`src/rtl/manchester_encoder.sv`:
```
// manchester_encoder
//   Frame-level Manchester transmitter. Accepts a parallel word over a
//   valid/ready handshake, sends PREAMBLE_BITS '1' bits, then the word
//   MSB-first, then GAP_BITS idle bit periods with the line held low.
//   Line convention: ManchesterCode = data ^ bitCLK, where bitCLK is high
//   during the first half of every preamble/data bit.
//
// Ports
//   osc            in   system clock, rising edge
//   globalReset    in   synchronous active-high reset
//   txData         in   payload word, sampled on the handshake edge
//   txValid        in   payload available
//   txReady        out  word can be accepted (IDLE and not in reset)
//   ManchesterCode out  registered encoded line
//   bitCLK         out  registered half-bit phase (1 = first half)
//   txBusy         out  frame in progress (PREAMBLE, DATA, GAP)
//   frameDone      out  one-cycle pulse on the first GAP cycle
//
// state    | meaning
// IDLE     | line low, waiting for txValid
// PREAMBLE | sending PREAMBLE_BITS '1' bits
// DATA     | sending shift-register MSB, shift left at each bit end
// GAP      | line low for GAP_BITS bit periods, then back to IDLE
module manchester_encoder #(
    parameter int DATA_W        = 8,
    parameter int HALF_PERIOD   = 8,
    parameter int PREAMBLE_BITS = 4,
    parameter int GAP_BITS      = 1
) (
    input  logic              osc,
    input  logic              globalReset,
    input  logic [DATA_W-1:0] txData,
    input  logic              txValid,
    output logic              txReady,
    output logic              ManchesterCode,
    output logic              bitCLK,
    output logic              txBusy,
    output logic              frameDone
);

    localparam int HCW   = (HALF_PERIOD > 1) ? $clog2(HALF_PERIOD) : 1;
    localparam int MAXA  = (DATA_W > PREAMBLE_BITS) ? DATA_W : PREAMBLE_BITS;
    localparam int MAXB  = (MAXA > GAP_BITS) ? MAXA : GAP_BITS;
    localparam int BCW0  = $clog2(MAXB + 1);
    localparam int BCW   = (BCW0 < 4) ? 4 : BCW0;

    localparam logic [HCW-1:0] HALF_LAST = HCW'(HALF_PERIOD - 1);
    localparam logic [BCW-1:0] PRE_LAST  = BCW'(PREAMBLE_BITS - 1);
    localparam logic [BCW-1:0] DATA_LAST = BCW'(DATA_W - 1);
    localparam logic [BCW-1:0] GAP_LAST  = BCW'(GAP_BITS - 1);

    typedef enum logic [1:0] {
        IDLE,
        PREAMBLE,
        DATA,
        GAP
    } stateT;

    stateT             state, stateNext;
    logic [DATA_W-1:0] shiftReg, shiftNext;
    logic [HCW-1:0]    halfCnt, halfNext;
    logic [BCW-1:0]    bitCnt, bitNext;
    logic              phase, phaseNext;   // 0 = first half, 1 = second half

    logic halfEnd;
    logic bitEnd;
    logic lineActive;
    logic lineBit;
    logic bitClkNext;
    logic codeNext;
    logic frameDoneNext;

    assign txReady = (state == IDLE) && !globalReset;
    assign txBusy  = (state != IDLE);

    always_comb begin
        stateNext = state;
        shiftNext = shiftReg;
        halfNext  = halfCnt;
        bitNext   = bitCnt;
        phaseNext = phase;
        halfEnd   = (halfCnt == HALF_LAST);
        bitEnd    = halfEnd && phase;

        if (state == IDLE) begin
            if (txValid) begin
                stateNext = PREAMBLE;
                shiftNext = txData;
                halfNext  = '0;
                phaseNext = 1'b0;
                bitNext   = '0;
            end
        end else begin
            if (halfEnd) begin
                halfNext  = '0;
                phaseNext = ~phase;
            end else begin
                halfNext  = halfCnt + 1'b1;
            end

            if (bitEnd) begin
                bitNext = bitCnt + 1'b1;
                case (state)
                    PREAMBLE: begin
                        if (bitCnt == PRE_LAST) begin
                            stateNext = DATA;
                            bitNext   = '0;
                        end
                    end
                    DATA: begin
                        shiftNext = shiftReg << 1;
                        if (bitCnt == DATA_LAST) begin
                            stateNext = GAP;
                            bitNext   = '0;
                        end
                    end
                    GAP: begin
                        if (bitCnt == GAP_LAST) begin
                            stateNext = IDLE;
                            bitNext   = '0;
                        end
                    end
                    default: stateNext = IDLE;
                endcase
            end
        end

        // Outputs are registered from the next-state values so the line
        // already shows the first preamble half-bit in the cycle after the
        // handshake edge.
        lineActive    = (stateNext == PREAMBLE) || (stateNext == DATA);
        lineBit       = (stateNext == PREAMBLE) ? 1'b1 : shiftNext[DATA_W-1];
        bitClkNext    = lineActive && !phaseNext;
        codeNext      = lineActive && (lineBit ^ bitClkNext);
        frameDoneNext = (state == DATA) && (stateNext == GAP);
    end

    always_ff @(posedge osc) begin
        if (globalReset) begin
            state          <= IDLE;
            shiftReg       <= '0;
            halfCnt        <= '0;
            bitCnt         <= '0;
            phase          <= 1'b0;
            ManchesterCode <= 1'b0;
            bitCLK         <= 1'b0;
            frameDone      <= 1'b0;
        end else begin
            state          <= stateNext;
            shiftReg       <= shiftNext;
            halfCnt        <= halfNext;
            bitCnt         <= bitNext;
            phase          <= phaseNext;
            ManchesterCode <= codeNext;
            bitCLK         <= bitClkNext;
            frameDone      <= frameDoneNext;
        end
    end

endmodule

```
`config.mk`:
```
export PLATFORM = ihp-sg13g2
export DESIGN_NAME = manchester_encoder
export DESIGN_NICKNAME = d
export VERILOG_FILES = /design/src/rtl/manchester_encoder.sv
export SDC_FILE = /design/constraint.sdc
export NUM_CORES = 1
export LEC_CHECK = 0
export BUFFER_PORTS_ARGS = -buffer_cell sg13g2_buf_2
export CAP_MARGIN = 5
export CORE_MARGIN = 20
export CORE_UTILIZATION = 50
export CTS_CLUSTER_DIAMETER = 120
export DETAILED_ROUTE_END_ITERATION = 7
export PLACE_DENSITY_LB_ADDON = 0.05
export SLEW_MARGIN = 10
export SYNTH_ARGS = -nofsm -noshare
export SYNTH_HDL_FRONTEND = slang
export SYNTH_SLANG_ARGS = --single-unit
```
`constraint.sdc`:
```
create_clock -name osc -period 1.2 [get_ports osc]
set_clock_uncertainty 0.1 [all_clocks]
set_input_delay 0.18 -clock osc [delete_from_list [all_inputs] [get_ports osc]]
set_output_delay 0.18 -clock osc [all_outputs]
set_load 0.03 [all_outputs]
```
==> impl_metrics.json, run 1 <==
{
  "cts_max_level": 2,
  "dp_slack_ps": -77.6,
  "ios": 16,
  "setup_viol": 2,
  "rsz0062_at_grt": "true",
  "power_mw": 1.36,
  "wl_um": 3830,
  "max_stage_delay_ps": 230,
  "cp_max_fo": 5,
  "fin_ws_ps": -27.9,
  "place_congestion": 0.490,
  "crit_chain": "or2_1 -> o21ai_1 -> a221oi_1 -> a21oi_2 -> or3_1 -> a21oi_1",
  "power.density_nw_per_um2": 518,
  "die_x_um": 104,
  "die_h_um": 104,
  "hold_viol": 0,
  "grt_pass1_wl_um": 6470,
  "ys_seq_elements": 21,
  "start_util_pct": 53.5,
  "core_um2": 3890,
  "nNetsFinal": 209,
  "cp_data_arrival_time_ps": 1200,
  "drc": 0,
  "worst_setup_hold_path_clk_slew_ps": 70,
  "endpoint_kind": "flop",
  "design_area_um2": 2610,
  "syn_avg_cell_area_um2": 16.1,
  "netlist_instances": 129,
  "cts_sinks": 21,
  "drt-pass1-iter-count": 4,
  "drt_iter0_drc": 47,
  "grt_pass1_vias": 1146,
  "cts-root-buf": "buf_2",
  "grt-ovfl-total": 0,
  "min_path_type": "input port to flop",
  "fp-row-count": 16,
  "p_leak_nw": 90.6,
  "netlist.area_leader.share_pct": 49.5,
  "status": "finished, violations left",
  "dieArea_um2": 10900,
  "max_slew_margin_pct": 92.1,
  "syn_to_final_growth_pct": 25.7,
  "yosys_warnings": 1,
  "drive_above_1_share_pct": 16.6,
  "cts.hold.buffers_added": 0,
  "n_antenna_cell": 0,
  "crit_buf_inv": 0,
  "clk-insertion-delay-late_ps": 200,
  "drtAntennaViolNets": 0,
  "track_usage_pct": 5.35,
  "fmax_mhz": 814,
  "dp_hpwl_um": 3020,
  "antenna_found_initial": 0,
  "cp-start-kind": "flop",
  "grt_max_degree": 9,
  "min_period_over_period_pct": 102,
  "finalCriticalPeriod_ps": 1230,
  "cp_top_family": "compound AO/OA/AOI/OAI gates",
  "vias": 1095,
  "synth.top_cells.by_area": "dfrbpq_1 (49%), a21oi_1 (8.7%), nand2_1 (4.5%)",
  "port_buffers": 15,
  "maxSlewViolCount": 0,
  "violations": "setup timing",
  "syn_area_um2": 2080,
  "cts_tree": "done",
  "cp.required_ps": 1170,
  "critical_path_class": "flop to flop",
  "drv_fanout": 0,
  "yosysTopAreaCell": "dfrbpq_1",
  "synth_cell_type_count": 28,
  "cts_buffer_depth": 2,
  "critPathSlowestCell": "dfrbpq_1",
  "worst_pin_slew_ps": 199,
  "ys_seq_area_share_pct": 49.5,
  "tap_cells": 0,
  "routed_via_density": 5.50,
  "cap_violations": 0,
  "routedWlPerCell_um": 19.3,
  "ir_drop_mv": 7.68,
  "cts_buffers": 5,
  "placed_area_um2": 2490
}
## synth_stat cells
cell      number
nor2_1         8
buf_1          1
a221oi_1       2
nor2b_1        2
and4_2         1
nor2_2         1
and3_1         3
buf_8          2
dfrbpq_1      21
nand3b_1       4
buf_4          2
nand2b_1       3
nand2_1       13
a21o_1         2
a21oi_1       20
or3_1          1
nor4_1         1
or2_1          2
nand3_1        4
mux2_1         1
a22oi_1        7
nor3_1         5
xnor2_1        3
nand4_1        1
and2_1         4
tiehi          1
o21ai_1        7
inv_1          7
## power breakdown
part | internal, mW | total, mW | switching (mW)
sequential | 0.971 | 0.982 | 0.0109
combinational | 0.0531 | 0.130 | 0.0768
clock | 0.0908 | 0.244 | 0.153
total | 1.11 | 1.36 | 0.241
## layer usage
metal / vias to the layer above / track usage [%] / wire length [µm]
Metal1: 588 / - / -
Metal2: 479 / 14.0 / 2150
Metal3: 28 / 8.17 / 1550
Metal4: 0 / 0 / 130
Metal5: - / 0 / 0
## worst register-to-register path: stages, from the launching register on
cell and delay [ps]:
dfrbpq_1 230, or2_1 120, o21ai_1 80, a221oi_1 200
a21oi_2 130, or3_1 170, a21oi_1 80
## sequential cells by signal, summed over array words and instances (netlist names)
register,cells
bitCnt,4
halfCnt,3
phase,1
bitCLK,1
frameDone,1
ManchesterCode,1
state,2
shiftReg,8
## through the flow
step | util (%) | cells | hold slack (ps) | setup TNS [ps]
floorplan | - | 149 | 174 | -62.9
global placement | 64.0 | 187 | 188 | -33.4
detailed placement | 64.0 | 187 | 195 | -161
CTS | 66.9 | 199 | 43.3 | -83.3
global route | 67.2 | 199 | 37.3 | -388
finish | 67.2 | 199 | 46.2 | -45.0
## timing repair
action	4_1_cts	5_1_grt
gates cloned	0	0
gates resized for setup	7	3
setup endpoints to repair	6	8
setup buffers	4	3
pin swaps	6	6
## placed cells by master, fill, tap and decap left out
cell	Yosys	routed
dfrbpq_2	0	3
buf_2	0	21
a21oi_2	0	2
inv_1	7	10
nor2b_1	2	1
and2_1	4	4
xnor2_1	3	3
a221oi_1	2	2
or3_1	1	1
nor4_1	1	1
buf_1	1	29
nor3_1	5	5
nand3_1	4	4
and3_1	3	3
a21oi_1	20	18
and4_2	1	1
nand2b_1	3	3
mux2_1	1	1
nor2_1	8	7
buf_4	2	2
or2_1	2	2
dfrbpq_1	21	18
o21ai_1	7	7
a22oi_1	7	7
nand4_1	1	1
nand3b_1	4	4
a21o_1	2	2
nor2_2	1	2
nand2_2	0	1
nand2_1	13	12
nor2b_2	0	1
tiehi	1	21
## final timing paths
kind                            slack [ps]         from  cells after the start        endpoint
worst min register to register         210  shiftReg[2]                      2     shiftReg[2]
worst max-delay path                   -30    bitCnt[3]                      6  ManchesterCode
worst max register to register         -30    bitCnt[3]                      6  ManchesterCode
worst min-delay path                    50    txData[0]                      3     shiftReg[0]
## cells by family (layout without fill, tap and decap cells)
| family | after synthesis | after routing | synth area share (%) |
|---|---|---|---|
| and+or+nand+nor | 53 | 53 | 23.3 |
| AOI/OAI and AO/OA | 38 | 38 | 18.1 |
| xor gates and xnor gates | 3 | 3 | 2.09 |
| DFF | 21 | 21 | 49.5 |
| muxes | 1 | 1 | 0.873 |
| buffers and inverters | 12 | 62 | 5.85 |
| other | 1 | 21 | 0.349 |
## final cells by class
| class | count | area, µm² |
|---|---|---|
| tie cells | 21 | 152 |
| clock buffers | 5 | 45.4 |
| clock inverters | 3 | 16.3 |
| multi-input cells | 95 | 943 |
| fillers | 207 | 1280 |
| inverters | 7 | 38.1 |
| repair buffers | 47 | 385 |
| flip-flops and latches | 21 | 1030 |
Power figures use the tool's default switching activity.
==> run 2: changes to the inputs <==
- CTS_BUF_LIST: not set -> sg13g2_buf_4
==> run 2 against run 1 <==
The run still ends with setup timing unresolved. Register-to-register slack about the same. Cell count up 3.0%. Global-route usage up 0.26 points. Via count up 5.2%. Combinational power up 12%. Fmax down 0.81%. Utilization up 3.8 points. Count of clock-buffer cells in the layout unchanged. Flip-flop and latch count unchanged. Routed wire length up 8.5%. Critical path type unchanged. Die area unchanged. Total power up 7.3%.
==> impl_metrics.json, run 2 (synthesis results as in run 1) <==
{
  "status": "finished, violations left",
  "violations": "setup timing",
  "mostFrequentLayoutCell": "buf_1",
  "cts-root-buf": "buf_4",
  "min_path_type": "input port to flop",
  "tap_cells": 0,
  "grt_pass1_wl_um": 6720,
  "place_inst": 187,
  "port_buffers": 15,
  "drt_iter0_drc": 80,
  "cts.hold.buffers_added": 0,
  "min_period_over_period_pct": 103,
  "dieArea_um2": 10900,
  "cp_max_fo": 3,
  "cap_violations": 0,
  "wl_metal4_um": 156,
  "syn_to_final_growth_pct": 32.8,
  "largest_register_ffs": 8,
  "grt-ovfl-total": 0,
  "n_antenna_cell": 0,
  "vias": 1152,
  "grt_pass1_vias": 1157,
  "endpoint_kind": "flop",
  "cts_tree": "done",
  "cp_data_arrival_time_ps": 1200,
  "max_slew_margin_pct": 91.4,
  "setup_viol": 2,
  "track_usage_pct": 5.62,
  "cp-start-kind": "flop",
  "cts_max_level": 2,
  "hold_slack_ps": 63.2,
  "drt-metal2-wl_um": 2380,
  "dp_hpwl_um": 3020,
  "hold_start": "txData[0]",
  "routedWlPerCell_um": 20.3,
  "grt_max_degree": 9,
  "power.density_nw_per_um2": 527,
  "metal3_wirelength_um": 1620,
  "reg_top3": "shiftReg (8), bitCnt (4), halfCnt (3)",
  "nNetsFinal": 215,
  "ios": 16,
  "place_congestion": 0.490,
  "worst_setup_hold_path_clk_slew_ps": 40,
  "die_h_um": 104,
  "worstReg2RegStart": "phase",
  "worst_pin_slew_ps": 215,
  "fmax_mhz": 808,
  "antenna_found_initial": 0,
  "drtAntennaViolNets": 0,
  "critical_path_class": "flop to flop",
  "fp-row-count": 16,
  "ir_drop_mv": 6.03,
  "wl_um": 4160,
  "cts_buffer_depth": 2,
  "placed_area_um2": 2490,
  "core_um2": 3890,
  "die_x_um": 104,
  "drv_fanout": 0,
  "cts_sinks": 21,
  "reg2reg_slack_ps": -40,
  "cts_buffers": 5,
  "startpoint": "phase",
  "design_area_um2": 2760,
  "cp.required_ps": 1160,
  "fin_util_pct": 71.0,
  "drive_above_1_share_pct": 22.0,
  "fillers": 188,
  "rsz0062_at_grt": "true",
  "routed_via_density": 5.62,
  "clk-insertion-delay-late_ps": 190,
  "p_leak_nw": 86.4,
  "fin_ws_ps": -37.9,
  "drt-pass1-iter-count": 4,
  "final_cells": 205,
  "layout_common_cells": "buf_1 (30), tiehi (21), a21oi_1 (18), buf_2 (18), dfrbpq_1 (13)",
  "maxSlewViolCount": 0,
  "hold_viol": 0,
  "top_register": "shiftReg",
  "drc": 0,
  "start_util_pct": 53.5,
  "finalCriticalPeriod_ps": 1240
}
## run 2: cell types whose count changed in the layout (fill, tap and decap cells not counted)
cell,previous run,this run
buf_8,0,3
buf_4,2,7
dfrbpq_1,18,13
dfrbpq_2,3,8
nor3_1,5,3
buf_1,29,30
buf_2,21,18
nor3_2,0,2
## run 2: final timing paths
| check | cells after the start | end |
|---|---|---|
| max reg2reg | 8 | ManchesterCode |
| max | 8 | ManchesterCode |
| min reg2reg | 2 | shiftReg[2] |
| min | 3 | shiftReg[0] |
## run 2: critical path: stages, from the launching register on
cell	delay, ps
dfrbpq_2	200
and4_2	210
buf_8	90
buf_8	70
o21ai_1	80
a21oi_2	110
buf_2	110
nand3_1	70
a21oi_1	80
## run 2: per-layer routing
metal	global-route usage, %	share of wire [%]	vias up
Metal5	0	0	-
Metal4	0	3.8	0
Metal3	8.04	39	33
Metal2	15.5	57	516
Metal1	-	-	603
## run 2: repair_timing
item | 4_1_cts | 5_1_grt
setup endpoints to repair | 5 | 14
pin swaps | 11 | 15
gates resized for setup | 9 | 14
setup buffers | 6 | 6
## run 2: stage by stage
stage          total power [mW]  setup slack, ps  TNS [ps]
4_1_cts                    1.44            -15.0     -15.0
2_1_floorplan              1.08            -62.9     -62.9
3_5_place_dp               1.12            -77.6      -161
6_report                   1.45            -37.9     -65.2
3_3_place_gp               1.12            -33.4     -33.4
5_1_grt                    1.50             -145      -399
## run 2: cell type report
type                            count  area [µm²]  area share, %
Timing Repair Buffer               53         481           17.4
Tie cell                           21         152           5.52
Inverter                            7        38.1           1.38
Sequential cell                    21        1040           37.8
Clock buffer                        5        72.6           2.63
Multi-Input combinational cell     95         958           34.7
Clock inverter                      3        16.3          0.591
## run 2: power breakdown
group / switching (mW) / internal [mW]
Clock: 0.161 / 0.161
Combinational: 0.0834 / 0.0619
Sequential: 0.00960 / 0.978
